`src/rtl/cnt_burst_arbiter_if.sv`:
```
// Bundle of requester-side and counter-side signals shared by the burst arbiter.
// The master side is the requesters plus the counter; the slave side is the arbiter.
interface cnt_burst_arbiter_if #(
  parameter int N_REQ = 4,
  parameter int WIDTH = 5
);

  logic [N_REQ-1:0]       req;
  logic [2*N_REQ-1:0]     op;
  logic [WIDTH*N_REQ-1:0] arg;
  logic [N_REQ-1:0]       gnt;
  logic                   done;
  logic                   sat;
  logic                   busy;
  logic                   cnt_load;
  logic                   cnt_up;
  logic                   cnt_down;
  logic [WIDTH-1:0]       cnt_in;
  logic                   cnt_high;
  logic                   cnt_low;

  modport master (
    output req, op, arg, cnt_high, cnt_low,
    input  gnt, done, sat, busy, cnt_load, cnt_up, cnt_down, cnt_in
  );

  modport slave (
    input  req, op, arg, cnt_high, cnt_low,
    output gnt, done, sat, busy, cnt_load, cnt_up, cnt_down, cnt_in
  );

endinterface

```
`src/rtl/cnt_burst_arbiter.sv`:
```
// Round-robin arbiter that lends one saturating up/down counter to N_REQ
// requesters, issuing one load/up/down strobe per cycle for the granted
// requester and finishing with a done pulse that carries saturation status.
module cnt_burst_arbiter #(
  parameter int N_REQ = 4,
  parameter int WIDTH = 5
) (
  input logic              clk,
  input logic              rst,
  cnt_burst_arbiter_if.slave bus
);

  localparam int PTR_W = (N_REQ > 1) ? $clog2(N_REQ) : 1;

  localparam logic [1:0] OP_NOP  = 2'b00;
  localparam logic [1:0] OP_UP   = 2'b01;
  localparam logic [1:0] OP_DOWN = 2'b10;
  localparam logic [1:0] OP_LOAD = 2'b11;

  typedef enum logic [1:0] {
    IDLE = 2'd0,
    RUN  = 2'd1,
    DONE = 2'd2
  } state_t;

  state_t             state_q, state_d;
  logic [N_REQ-1:0]   gnt_q, gnt_d;
  logic               done_q, done_d;
  logic               sat_q, sat_d;
  logic               busy_q, busy_d;
  logic [PTR_W-1:0]   ptr_q, ptr_d;
  logic [1:0]         op_r_q, op_r_d;
  logic [WIDTH-1:0]   arg_r_q, arg_r_d;
  logic [WIDTH-1:0]   rem_q, rem_d;

  logic               found;
  int                 scan_idx;
  int                 sel_idx;
  logic [1:0]         sel_op;
  logic [WIDTH-1:0]   sel_arg;
  logic               run_act;

  // Next-state logic: round-robin pick in IDLE, one step per cycle in RUN,
  // single done cycle before returning to IDLE.
  always_comb begin
    state_d  = state_q;
    gnt_d    = gnt_q;
    sat_d    = sat_q;
    ptr_d    = ptr_q;
    op_r_d   = op_r_q;
    arg_r_d  = arg_r_q;
    rem_d    = rem_q;
    found    = 1'b0;
    scan_idx = 0;
    sel_idx  = 0;
    sel_op   = OP_NOP;
    sel_arg  = '0;

    case (state_q)
      IDLE: begin
        gnt_d = '0;
        sat_d = 1'b0;
        for (int i = 0; i < N_REQ; i++) begin
          scan_idx = (int'(ptr_q) + i) % N_REQ;
          if (!found && bus.req[scan_idx]) begin
            found   = 1'b1;
            sel_idx = scan_idx;
          end
        end
        if (found) begin
          sel_op         = bus.op[2*sel_idx +: 2];
          sel_arg        = bus.arg[WIDTH*sel_idx +: WIDTH];
          gnt_d[sel_idx] = 1'b1;
          op_r_d         = sel_op;
          arg_r_d        = sel_arg;
          rem_d          = sel_arg;
          ptr_d          = PTR_W'((sel_idx + 1) % N_REQ);
          if (sel_op == OP_NOP || (sel_op != OP_LOAD && sel_arg == '0)) begin
            state_d = DONE;
          end else begin
            state_d = RUN;
          end
        end
      end

      RUN: begin
        case (op_r_q)
          OP_LOAD: begin
            state_d = DONE;
            sat_d   = 1'b0;
          end
          OP_UP: begin
            if (!bus.cnt_high) begin
              rem_d = rem_q - WIDTH'(1);
              if (rem_q == WIDTH'(1)) begin
                state_d = DONE;
                sat_d   = 1'b0;
              end
            end else begin
              state_d = DONE;
              sat_d   = 1'b1;
            end
          end
          OP_DOWN: begin
            if (!bus.cnt_low) begin
              rem_d = rem_q - WIDTH'(1);
              if (rem_q == WIDTH'(1)) begin
                state_d = DONE;
                sat_d   = 1'b0;
              end
            end else begin
              state_d = DONE;
              sat_d   = 1'b1;
            end
          end
          default: begin
            state_d = DONE;
            sat_d   = 1'b0;
          end
        endcase
      end

      DONE: begin
        state_d = IDLE;
        gnt_d   = '0;
        sat_d   = 1'b0;
      end

      default: begin
        state_d = IDLE;
        gnt_d   = '0;
        sat_d   = 1'b0;
      end
    endcase

    done_d = (state_d == DONE);
    busy_d = (state_d != IDLE);
  end

  // State and registered outputs; reset aborts any burst and rewinds the pointer.
  always_ff @(posedge clk) begin
    if (rst) begin
      state_q <= IDLE;
      gnt_q   <= '0;
      done_q  <= 1'b0;
      sat_q   <= 1'b0;
      busy_q  <= 1'b0;
      ptr_q   <= '0;
      op_r_q  <= OP_NOP;
      arg_r_q <= '0;
      rem_q   <= '0;
    end else begin
      state_q <= state_d;
      gnt_q   <= gnt_d;
      done_q  <= done_d;
      sat_q   <= sat_d;
      busy_q  <= busy_d;
      ptr_q   <= ptr_d;
      op_r_q  <= op_r_d;
      arg_r_q <= arg_r_d;
      rem_q   <= rem_d;
    end
  end

  // Counter strobes follow the current state directly; reset suppresses them
  // so an aborted burst does not sneak in one more step.
  assign run_act = (state_q == RUN) && !rst;

  assign bus.cnt_load = run_act && (op_r_q == OP_LOAD);
  assign bus.cnt_up   = run_act && (op_r_q == OP_UP)   && !bus.cnt_high;
  assign bus.cnt_down = run_act && (op_r_q == OP_DOWN) && !bus.cnt_low;
  assign bus.cnt_in   = bus.cnt_load ? arg_r_q : '0;

  assign bus.gnt  = gnt_q;
  assign bus.done = done_q;
  assign bus.sat  = sat_q;
  assign bus.busy = busy_q;

endmodule

```
`src/flat_wrapper.sv`:
```
// flat-port wrapper written by rule: the top's interface ports become plain ports
module cnt_burst_arbiter_flat 
#(
  parameter int N_REQ = 4,
  parameter int WIDTH = 5
)
  (clk, rst, bus_req, bus_op, bus_arg, bus_cnt_high, bus_cnt_low, bus_gnt, bus_done, bus_sat, bus_busy, bus_cnt_load, bus_cnt_up, bus_cnt_down, bus_cnt_in);
  cnt_burst_arbiter_if #(.N_REQ(N_REQ), .WIDTH(WIDTH)) bus_i ();
  input logic clk;
  input logic rst;
  input wire logic [$bits(bus_i.req)-1:0] bus_req;
  input wire logic [$bits(bus_i.op)-1:0] bus_op;
  input wire logic [$bits(bus_i.arg)-1:0] bus_arg;
  input wire logic [$bits(bus_i.cnt_high)-1:0] bus_cnt_high;
  input wire logic [$bits(bus_i.cnt_low)-1:0] bus_cnt_low;
  output wire logic [$bits(bus_i.gnt)-1:0] bus_gnt;
  output wire logic [$bits(bus_i.done)-1:0] bus_done;
  output wire logic [$bits(bus_i.sat)-1:0] bus_sat;
  output wire logic [$bits(bus_i.busy)-1:0] bus_busy;
  output wire logic [$bits(bus_i.cnt_load)-1:0] bus_cnt_load;
  output wire logic [$bits(bus_i.cnt_up)-1:0] bus_cnt_up;
  output wire logic [$bits(bus_i.cnt_down)-1:0] bus_cnt_down;
  output wire logic [$bits(bus_i.cnt_in)-1:0] bus_cnt_in;
  assign bus_i.req = bus_req;
  assign bus_i.op = bus_op;
  assign bus_i.arg = bus_arg;
  assign bus_i.cnt_high = bus_cnt_high;
  assign bus_i.cnt_low = bus_cnt_low;
  assign bus_gnt = bus_i.gnt;
  assign bus_done = bus_i.done;
  assign bus_sat = bus_i.sat;
  assign bus_busy = bus_i.busy;
  assign bus_cnt_load = bus_i.cnt_load;
  assign bus_cnt_up = bus_i.cnt_up;
  assign bus_cnt_down = bus_i.cnt_down;
  assign bus_cnt_in = bus_i.cnt_in;
  cnt_burst_arbiter #(.N_REQ(N_REQ), .WIDTH(WIDTH)) u_core (.clk(clk), .rst(rst), .bus(bus_i));
endmodule
```
`config.mk`:
```
export PLATFORM = ihp-sg13g2
export DESIGN_NAME = cnt_burst_arbiter_flat
export DESIGN_NICKNAME = d
export VERILOG_FILES = /design/src/rtl/cnt_burst_arbiter_if.sv /design/src/rtl/cnt_burst_arbiter.sv /design/src/flat_wrapper.sv
export SDC_FILE = /design/constraint.sdc
export NUM_CORES = 1
export LEC_CHECK = 0
export ABC_AREA = 0
export BUFFER_PORTS_ARGS = -buffer_cell sg13g2_buf_2
export CORE_MARGIN = 25
export CORE_UTILIZATION = 50
export CTS_CLUSTER_SIZE = 8
export DETAILED_ROUTE_END_ITERATION = 8
export PLACE_DENSITY = 0.78
export SETUP_SLACK_MARGIN = 0.05
export SKIP_CTS_REPAIR_TIMING = 1
export SLEW_MARGIN = 20
export SYNTH_ARGS = -nofsm -noshare
export SYNTH_HDL_FRONTEND = slang
export SYNTH_SLANG_ARGS = --single-unit
```
`constraint.sdc`:
```
create_clock -name clk -period 1.7 [get_ports clk]
set_clock_uncertainty 0.1 [all_clocks]
set_input_delay 0.425 -clock clk [delete_from_list [all_inputs] [get_ports clk]]
set_output_delay 0.425 -clock clk [all_outputs]
set_load 0.01 [all_outputs]
```
# Yosys cells after proc, flatten, opt, wreduce, memory -nomap -nowiden
# Cells that the tools add are included.
[word_totals] elab_cells=112 inputBits=36 ff_bits=23
[op_classes] eq_ne=11 n_shift=2 muxes=45 n_mul=1 add_sub_neg=5 bitwise_logic=4 reduce_logical=29 magnitude_cmp=6
[ops] cell="32-bit two-way mux" n=4
[ops] cell="32-bit by 1-bit >= comparator with 1-bit output, second input constant" n=1
[ops] cell="32-bit by 4-bit < comparator with 1-bit output, second input constant" n=1
[ops] cell="4-bit by 32-bit multiplier with 32-bit output, first input constant" n=1
[ops] cell="20-bit by 32-bit variable part select with 5-bit output" n=1
[ops] cell="8-bit by 32-bit variable part select with 2-bit output" n=1
[ops] cell="5-bit two-way mux" n=4
[ops] cell="5-bit case mux with 2 select lines" n=2
[ops] cell="1-bit two-way mux" n=19
[ops] cell="3-bit by 4-bit < comparator with 1-bit output, second input constant" n=3
[ops] cell="2-bit two-way mux" n=6
[ops] cell="1-bit logical AND" n=11
[ops] cell="3-bit != test, second input constant" n=3
[ops] cell="1-bit binary-select mux with 2-bit select" n=4
[ops] cell="2-bit case mux with 2 select lines" n=2
[ops] cell="4-bit case mux with 2 select lines" n=1
[ops] cell="2-bit OR reduction" n=4
[ops] cell="2-bit adder, second input constant" n=3
[ops] cell="2-bit equality test, second input constant" n=3
[ops] cell="1-bit logical NOT" n=6
[ops] cell="5-bit by 1-bit equality test with 1-bit output, second input constant" n=1
[ops] cell="5-bit logical NOT" n=1
[ops] cell="5-bit AND reduction" n=1
[ops] cell="5-bit by 1-bit subtractor with 5-bit output, second input constant" n=1
[ops] cell="14 further kinds" n=19

# Longest topological paths before layout
# Gate-level depths: netlist of the first run.
[logic_depth] ltp_word=26 ltp_mapped=9 mapped_depth_nobuf=7

# Worst setup path before layout of the first run
# No wires, ideal clock.
[synth_timing] path_type="input to output" startpoint="input port rst" endpoint="output port bus_cnt_in[0]" path_stages=4 slack_ns=0.009 n_path_buf=0 arrival_time_ns=1.166 cell_sequence="nor2_1 > nand2_1 > nor3_1 > and2_1"
[synth_via] elab_chain_cells=4
[synth_lines] item="start: declaration" line="flat_wrapper.sv:10" text="input logic rst;"
[synth_lines] item="1-bit logical NOT" line="cnt_burst_arbiter.sv:167" text="assign run_act = (state_q == RUN) && !rst;"
[synth_lines] item="1-bit logical AND" line="cnt_burst_arbiter.sv:167"
[synth_lines] item="1-bit logical AND" line="cnt_burst_arbiter.sv:169" text="assign bus.cnt_load = run_act && (op_r_q == OP_LOAD);"
[synth_lines] item="net bus_cnt_load" line="flat_wrapper.sv:20" text="output wire logic [$bits(bus_i.cnt_load)-1:0] bus_cnt_load;"
[synth_lines] item="5-bit two-way mux" line="cnt_burst_arbiter.sv:172" text="assign bus.cnt_in = bus.cnt_load ? arg_r_q : '0;"
[synth_lines] item="end: declaration" line="flat_wrapper.sv:23" text="output wire logic [$bits(bus_i.cnt_in)-1:0] bus_cnt_in;"
# The timed path passes the listed nets, and every way through them passes these cells.

# Final worst setup path of the first run
[layout_timing] startpoint="input port rst" endpoint="output port bus_cnt_in[2]"
[layout_via] elab_chain_cells=4
[layout_lines] item="1-bit logical NOT" line="cnt_burst_arbiter.sv:167"
[layout_lines] item="1-bit logical AND" line="cnt_burst_arbiter.sv:167"
[layout_lines] item="1-bit logical AND" line="cnt_burst_arbiter.sv:169"
[layout_lines] item="5-bit two-way mux" line="cnt_burst_arbiter.sv:172"
# Every way passes these cells.

==> out/results.tsv, run 1 <==
metric	value	unit
register area share after synthesis	0.412	
Ports	51	
vias in the first global route	1502	
input/output buffers	50	
Avg Cell Area, Syn	15.6	um^2
final hold violations	0	
nets	294	
final max-slew violation count	0	
Routed Antenna Nets	0	
Root Buffer	buf_4	
fin crit share	0.922	
Die W	122	um
largest area contributor in the netlist	dfrbpq_1	
CP peak stage delay	0.19	ns
CP Launch Type	input pin	
worst setup path end	bus_cnt_in[2]	
DRC viols	0	
Pwr Total	0.00217	W
CP Capture Type	output port	
R2R Setup Slk	0.20	ns
routed len/inst	23.0	um
Cell Area, Synth	2610	um^2
clock sink count	22	
Crit-path slowest cell	nor3_2	
register area	1080	um^2
Slew @ Worst Pin	0.363	ns
number of CTS-inserted buffers	5	
unique cell type count in the Yosys netlist	28	
Max FO, Critical Path	6	
Crit Reg-Reg Startpoint	u_core.ptr_q[1]$_SDFFE_PP0P_	
initial core utilization	0.537	
final wirelength	5940	um
gr usage total	0.0591	
first-iteration detailed-routing DRC count	69	
Max-Cap Viols	0	
Worst Path Buf+Inv	2	
DR vias	1368	
initial antenna violation count	0	
Crit path depth	6	
Leak	111	nW
CP dominant cell by count	buf_2	
Hold WS	0.195	ns
first-pass GRT wire length	9430	um
Synth Flop Type	dfrbpq_1	
FF+latch count, synth	22	
Relative slew margins	0.855	
area grow syn2layout	28.9	%
PwrDens	645	nW/um^2
Synth Instances	168	
tap cells	0	
max-fanout violation count	0	
row cnt	18	
Max Clk Rate	638	MHz
required time worst endpoint	1.17	ns
Crit Reg-Reg Endpoint	u_core.state_q[0]$_SDFF_PP0_	
status	finished clean	
DP Wirelength	5020	um
YS warnings	1	
Clock transition at path regs	0.04	ns
Worst Hold Class	reg2reg	
largest net degree at the start of global routing	9	
placer congestion estimate	0.579	
RSZ-0062 raised after global routing	no	
antenna cell count	0	
Crit Path Category	in2out	
Worst VDD drop	10.2	mV
min Tclk post-route	1.57	ns
grt total ovfl	0	
core outline area	4870	um^2
CP Launch Point	rst	
Yosys top cell area share	0.412	
wire length on Metal2	2840	um
Fillers	249	
CTS tree	done	
routed wl Metal3	3070	um
crit path DAT	1.04	ns
DR vias/cell	5.30	
top post-synthesis cells by count	a21oi_1 (22), dfrbpq_1 (22), nand2_1 (20), nor2_1 (20), inv_1 (10)	
crit-path leading delay family	simple AND/OR/NAND/NOR gates	
drt pass-1 iters	4	
multi-input logic area	1370	um^2
H-tree depth	2	
layout cell share with drive strength beyond 1	0.244	
Setup Viol. Count Final	0	
Bufs on Longest Clock Path	2	
CP Cell Sequence	buf_2 -> nor2_2 -> nand2_2 -> nor3_2 -> and2_1 -> buf_2	
Metal4 wire length	34	um
die area	15000	um^2
Die H	122	um
Clk Latency, worst-skew pair	0.19	ns
top cells by area, synth	dfrbpq_1 (41%), mux4_1 (10%), a21oi_1 (7.6%), nand2_1 (5.6%), nor2_1 (5.6%)	
Worst Reg-to-Reg Cells	8	
## placed cells by master, fill, tap and decap left out, types with 2 or more instances in the layout
cell       n
buf_4      6
nor3_1     5
a22oi_1    5
or2_1      2
dfrbpq_1  21
o21ai_1    9
buf_1     16
and2_1     7
nor4_1     4
mux4_1     7
tiehi     22
nor2_1    19
nand2b_1   6
nand4_1    2
mux2_1     3
nor2b_1    8
inv_1     12
a21oi_1   22
nand2_1   19
buf_2     52
## cell families after synthesis
family | share of synthesized area
simple gates | 0.250
compound gates | 0.139
flops | 0.412
buf+inv | 0.0680
mux | 0.123
xor+xnor | 0.00555
other cells | 0.00278
## report_power, final
group	total, W	switching, W	internal (W)
Clock	0.000224	0.000112	0.000112
Combinational	0.000912	0.000470	0.000442
Sequential	0.00104	0.0000939	0.000945
## cell type report
class                   instances  area share
multi-input cells             127       0.405
flip-flops and latches         22       0.320
repair buffers                 70       0.186
tie cells                      22      0.0474
clock buffers                   5      0.0215
inverters                      10      0.0162
clock inverters                 2     0.00323
## layer usage
layer	vias up	share of wire	global-route usage
Metal1	767	-	-
Metal4	0	0.0057	0
Metal5	-	0	0
Metal2	589	0.48	0.133
Metal3	12	0.52	0.106
## per-stage QoR
| step | instance area [um^2] | TNS (ns) | utilization | worst slack [ns] | cells |
|---|---|---|---|---|---|
| floorplan | 2770 | 0 | - | 0.130 | 189 |
| global route | 3370 | 0 | 0.692 | 0.0713 | 258 |
| CTS | 3350 | 0 | 0.689 | 0.0781 | 257 |
| finish | 3370 | 0 | 0.692 | 0.133 | 258 |
| global placement | 3270 | 0 | 0.672 | 0.0158 | 250 |
| detailed placement | 3270 | -0.0336 | 0.672 | -0.0336 | 250 |
## worst register-to-register path, stage delays in order (launching register included)
cell	delay [ns]
dfrbpq_2	0.22
mux2_1	0.17
a221oi_1	0.14
buf_4	0.16
buf_2	0.12
mux4_1	0.17
nor2_1	0.10
nand4_1	0.13
nor2b_1	0.09
## how the worst min path moves through the flow
stage,to,slack [ns],start,cells past startpoint
finish,u_core.bus.gnt[0]$_SDFFE_PP0N_,0.19,u_core.bus.gnt[0]$_SDFFE_PP0N_,2
global route,u_core.bus.gnt[0]$_SDFFE_PP0N_,0.21,u_core.bus.gnt[0]$_SDFFE_PP0N_,2
CTS,u_core.bus.gnt[0]$_SDFFE_PP0N_,0.20,u_core.bus.gnt[0]$_SDFFE_PP0N_,2
detailed placement,u_core.bus.gnt[0]$_SDFFE_PP0N_,0.18,u_core.bus.gnt[0]$_SDFFE_PP0N_,2
global placement,u_core.bus.gnt[0]$_SDFFE_PP0N_,0.18,u_core.bus.gnt[0]$_SDFFE_PP0N_,2
floorplan,u_core.arg_r_q[3]$_SDFFE_PP0P_,0.17,u_core.arg_r_q[3]$_SDFFE_PP0P_,2
## sequential cells by signal, summed over array words and instances (netlist names)
signal	flops
u_core.op_r_q	2
u_core.bus.gnt	4
u_core.state_q	1
u_core.arg_r_q	5
u_core.ptr_q	2
u_core.rem_q	5
u_core.bus.sat	1
u_core.bus.busy	1
u_core.bus.done	1
Note: power is estimated with default switching activity, not from simulation.
==> run 2, diff against run 1 <==
--- a/config.mk
+++ b/config.mk
@@ -7,6 +7,7 @@
 export LEC_CHECK = 0
 export ABC_AREA = 0
 export BUFFER_PORTS_ARGS = -buffer_cell sg13g2_buf_2
+export CORE_ASPECT_RATIO = 0.75
 export CORE_MARGIN = 25
 export CORE_UTILIZATION = 50
 export CTS_CLUSTER_SIZE = 8
==> run 2 against run 1 <==
Wire length shrank 0.49%. Critical path depth is 2 higher. Register-to-register slack got worse by 0.05 ns. Non-clock buffer count stayed put. Clock-buffer cell count unchanged. Global-route usage fell by 0.33 points. Critical endpoint is now u_core.state_q[0]$_SDFF_PP0_. Largest cell class unchanged.
==> out/results.tsv, run 2 (synthesis results as in run 1) <==
metric	value	unit
Relative slew margins	0.861	
Cell Count, Final, Fillers Out	258	
Die W	134	um
H-tree depth	2	
Worst Reg-to-Reg Cells	7	
commonest non-fill, non-tap cells in the layout	buf_2 (50), a21oi_1 (22), dfrbpq_1 (22), tiehi (22)	
final setup margin	0.149	ns
CP Launch Point	bus_req[0]	
Max FO, Critical Path	8	
input/output buffers	50	
Bufs on Longest Clock Path	2	
max-fanout violation count	0	
drt pass-1 iters	4	
initial core utilization	0.521	
Ports	51	
RSZ-0062 raised after global routing	no	
CP Capture Type	register	
Crit Path Category	in2reg	
antenna cell count	0	
core outline area	5020	um^2
DR vias/cell	5.48	
crit path DAT	1.53	ns
number of CTS-inserted buffers	5	
placer congestion estimate	0.578	
min Tclk post-route	1.55	ns
initial antenna violation count	0	
routed len/inst	22.9	um
Crit Reg-Reg Startpoint	u_core.ptr_q[1]$_SDFFE_PP0P_	
sequential fraction of design power	0.477	
Internal	0.00150	W
DP Area	3270	um^2
CP Launch Type	input pin	
tap cells	0	
CTS tree	done	
Inst Count DP	250	
clock sink count	22	
die area	15000	um^2
Routed Antenna Nets	0	
first-pass GRT wire length	9280	um
worst setup path end	u_core.state_q[0]$_SDFF_PP0_	
switching portion of total power	0.314	
required time worst endpoint	1.68	ns
Max-Cap Viols	0	
grt total ovfl	0	
Root Buffer	buf_4	
DP Wirelength	4950	um
Clock transition at path regs	0.04	ns
gr usage total	0.0558	
Crit Reg-Reg Endpoint	u_core.state_q[0]$_SDFF_PP0_	
final max-slew violation count	0	
vias in the first global route	1427	
Slew @ Worst Pin	0.349	ns
Net Sw Power	0.000687	W
part of the power in the clock network	0.104	
Final Instance Area	3380	um^2
final hold violations	0	
status	finished clean	
Worst Hold Class	reg2reg	
nets	294	
row cnt	16	
DR vias	1415	
PwrDens	646	nW/um^2
Leak	119	nW
Max Clk Rate	645	MHz
layout cell share with drive strength beyond 1	0.240	
first-iteration detailed-routing DRC count	55	
most common cell after layout, fill and taps aside	buf_2	
Worst VDD drop	5.64	mV
Die H	113	um
final wirelength	5910	um
R2R Setup Slk	0.15	ns
Comb pwr share	0.419	
largest net degree at the start of global routing	9	
Setup Viol. Count Final	0	
DP Worst Slack	-0.0417	ns
DRC viols	0	
area grow syn2layout	29.4	%
fin crit share	0.912	
Pwr Total	0.00218	W
Clk Latency, worst-skew pair	0.19	ns
run 2: power by group through the flow:
stage / registers [W] / clock network (W) / logic [W]
2_1_floorplan: 0.00102 / 0 / 0.000716
3_3_place_gp: 0.00104 / 0 / 0.000889
3_5_place_dp: 0.00104 / 0 / 0.000903
4_1_cts: 0.00104 / 0.000235 / 0.000907
5_1_grt: 0.00106 / 0.000259 / 0.00101
6_report: 0.00104 / 0.000228 / 0.000916
run 2: worst min path at each step:
stage / from / endpoint / slack, ns / cells past startpoint
2_1_floorplan: u_core.arg_r_q[3]$_SDFFE_PP0P_ / u_core.arg_r_q[3]$_SDFFE_PP0P_ / 0.17 / 2
3_3_place_gp: u_core.arg_r_q[0]$_SDFFE_PP0P_ / u_core.arg_r_q[0]$_SDFFE_PP0P_ / 0.19 / 2
3_5_place_dp: u_core.bus.gnt[0]$_SDFFE_PP0N_ / u_core.bus.gnt[0]$_SDFFE_PP0N_ / 0.19 / 2
4_1_cts: u_core.bus.gnt[0]$_SDFFE_PP0N_ / u_core.bus.gnt[0]$_SDFFE_PP0N_ / 0.20 / 2
5_1_grt: u_core.bus.gnt[0]$_SDFFE_PP0N_ / u_core.bus.gnt[0]$_SDFFE_PP0N_ / 0.22 / 2
6_report: u_core.arg_r_q[1]$_SDFFE_PP0P_ / u_core.arg_r_q[1]$_SDFFE_PP0P_ / 0.20 / 2
run 2: area by class of cell:
| cell class | count | area [um^2] |
|---|---|---|
| repair buffers | 70 | 630 |
| clock buffers | 5 | 72.6 |
| clock inverters | 2 | 10.9 |
| multi-input cells | 127 | 1380 |
| fillers | 259 | 1640 |
| tie cells | 22 | 160 |
| flip-flops and latches | 22 | 1080 |
| inverters | 10 | 54.4 |
run 2: metal layers:
metal / vias up / global-route usage / wire, um
Metal4: 4 / 0 / 52
Metal2: 624 / 0.123 / 2800
Metal1: 764 / - / -
Metal3: 23 / 0.102 / 3040
Metal5: - / 0 / 24
run 2: worst max-delay path, cell delays in order:
cell and delay (ns):
buf_2 0.08, mux2_1 0.12, a221oi_1 0.13, buf_4 0.18, mux4_1 0.28, nor2_1 0.10
nand4_1 0.12, nor2b_1 0.09
run 2: metrics by stage:
step                TNS, ns  hold WS, ns   util
finish                    0        0.200  0.673
global route              0        0.220  0.673
CTS                       0        0.202  0.668
detailed placement  -0.0645        0.188  0.652
global placement    -0.0177        0.188  0.652
floorplan                 0        0.170      -
==> run 3, diff against run 2 <==
==> constraint.sdc (replaced) <==
create_clock -name clk -period 1.7 [get_ports clk]
set_clock_uncertainty 0.1 [all_clocks]
set_input_delay 0 -clock clk [delete_from_list [all_inputs] [get_ports clk]]
set_output_delay 0 -clock clk [all_outputs]
set_load 0.01 [all_outputs]
==> run 3 against run 2 <==
Maximum frequency decreased by 2.7%. Total power decreased by 1.2%. Core utilization decreased by 0.47 points. Critical path type is now reg2reg. Global-route usage about the same. Combinational power decreased by 2.2%. Die area unchanged. Largest cell class unchanged. Clock-buffer cell count unchanged. Cell count decreased by 1.2%. Sequential share of layout area increased by 0.28 points. Register-to-register slack got worse by 0.04 ns.
==> out/results.tsv, run 3 (synthesis results as in run 1) <==
metric	value	unit
CP Capture Type	register	
gr usage total	0.0553	
CP peak stage delay	0.22	ns
routed len/inst	23.6	um
status	finished clean	
min Tclk post-route	1.59	ns
vias in the first global route	1499	
initial antenna violation count	0	
Crit path depth	8	
max-fanout violation count	0	
largest net degree at the start of global routing	9	
worst setup path end	u_core.bus.done$_SDFF_PP0_	
final max-slew violation count	0	
Setup Viol. Count Final	0	
H-tree depth	2	
Die W	134	um
Worst VDD drop	8.39	mV
Fillers	257	
Crit-path slowest cell	dfrbpq_2	
Worst Hold Class	in2reg	
Bufs on Longest Clock Path	2	
required time worst endpoint	1.68	ns
die area	15000	um^2
CP Cell Sequence	mux2_1 -> a221oi_1 -> buf_4 -> buf_2 -> mux4_1 -> nor2_1 -> nand4_1 -> nand2_1	
grt total ovfl	0	
crit-path leading delay family	multiplexers	
Final Instance Area	3360	um^2
Root Buffer	buf_4	
area grow syn2layout	28.5	%
Worst Path Buf+Inv	2	
tap cells	0	
Worst Reg-to-Reg Cells	8	
TNS Setup	0	ns
nets	291	
wire length on Metal2	2750	um
final wirelength	6030	um
Max-Cap Viols	0	
Die H	113	um
layout cell share with drive strength beyond 1	0.243	
Routed Antenna Nets	0	
DR vias/cell	5.61	
Clk Latency, worst-skew pair	0.19	ns
DRC viols	0	
initial core utilization	0.521	
Clock transition at path regs	0.05	ns
CP Launch Type	register	
Relative slew margins	0.854	
final hold violations	0	
Metal4 wire length	120	um
R2R Setup Slk	0.11	ns
DP Area	3180	um^2
Crit Reg-Reg Endpoint	u_core.bus.done$_SDFF_PP0_	
Inst Count DP	242	
PwrDens	643	nW/um^2
clock sink count	22	
RSZ-0062 raised after global routing	yes	
CP Launch Point	u_core.ptr_q[1]$_SDFFE_PP0P_	
drt pass-1 iters	4	
core outline area	5020	um^2
CTS tree	done	
antenna cell count	0	
Slew @ Worst Pin	0.365	ns
row cnt	16	
Crit Reg-Reg Startpoint	u_core.ptr_q[1]$_SDFFE_PP0P_	
Cell Count, Final, Fillers Out	255	
Max Clk Rate	628	MHz
Crit Path Category	reg2reg	
fin crit share	0.937	
first-pass GRT wire length	9090	um
most common cell after layout, fill and taps aside	buf_2	
Leak	121	nW
input/output buffers	50	
first-iteration detailed-routing DRC count	92	
placer congestion estimate	0.571	
DR vias	1430	
routed wl Metal3	3130	um
number of CTS-inserted buffers	5	
DP Wirelength	5020	um
commonest non-fill, non-tap cells in the layout	buf_2 (53), tiehi (22), a21oi_1 (21), dfrbpq_1 (21)	
Ports	51	
crit path DAT	1.57	ns
Max FO, Critical Path	6	
==> run 3: area by class of cell <==
type | instances | area [um^2] | area share
clock inverters | 2 | 10.9 | 0.00324
clock buffers | 5 | 72.6 | 0.0216
multi-input cells | 127 | 1360 | 0.406
repair buffers | 67 | 617 | 0.184
flip-flops and latches | 22 | 1080 | 0.321
tie cells | 22 | 160 | 0.0475
inverters | 10 | 54.4 | 0.0162
==> run 3: power breakdown <==
part / switching [W] / total, W / internal, W
registers: 0.0000889 / 0.00103 / 0.000944
logic: 0.000475 / 0.000896 / 0.000421
clock network: 0.000119 / 0.000231 / 0.000112
total: 0.000683 / 0.00216 / 0.00148
==> run 3: worst min path at each step <==
stage / start / end / slack [ns] / cells after the start
after floorplan: bus_cnt_high / bus_cnt_up / -0.06 / 1
after global placement: rst / u_core.op_r_q[0]$_SDFFE_PP0P_ / 0.06 / 2
after detailed placement: rst / u_core.op_r_q[0]$_SDFFE_PP0P_ / 0.07 / 2
after CTS: rst / u_core.op_r_q[0]$_SDFFE_PP0P_ / -0.13 / 2
after global routing: bus_req[3] / u_core.bus.busy$_SDFF_PP0_ / 0.04 / 4
final: bus_req[3] / u_core.bus.busy$_SDFF_PP0_ / 0.03 / 4
==> run 3: worst min-delay path, stage by stage <==
cell and delay, ns:
buf_2 0.06, nor4_1 0.07, nand2_1 0.05, and2_1 0.08
==> run 3: layer usage <==
| metal | GRT usage | vias to the layer above | part of all wire |
|---|---|---|---|
| Metal5 | 0 | - | 0.0043 |
| Metal4 | 0.000939 | 4 | 0.020 |
| Metal3 | 0.102 | 39 | 0.52 |
| Metal2 | 0.120 | 627 | 0.46 |
| Metal1 | - | 760 | - |
==> run 3: metrics by stage <==
step | setup WS [ns] | utilization | hold WS [ns] | power [W]
2_1_floorplan | 0.320 | - | -0.0590 | 0.00173
5_1_grt | 0.0405 | 0.669 | 0.0395 | 0.00231
3_5_place_dp | 0.0949 | 0.634 | 0.0691 | 0.00191
6_report | 0.107 | 0.669 | 0.0339 | 0.00216
4_1_cts | 0.0848 | 0.650 | -0.133 | 0.00214
3_3_place_gp | 0.186 | 0.634 | 0.0615 | 0.00188
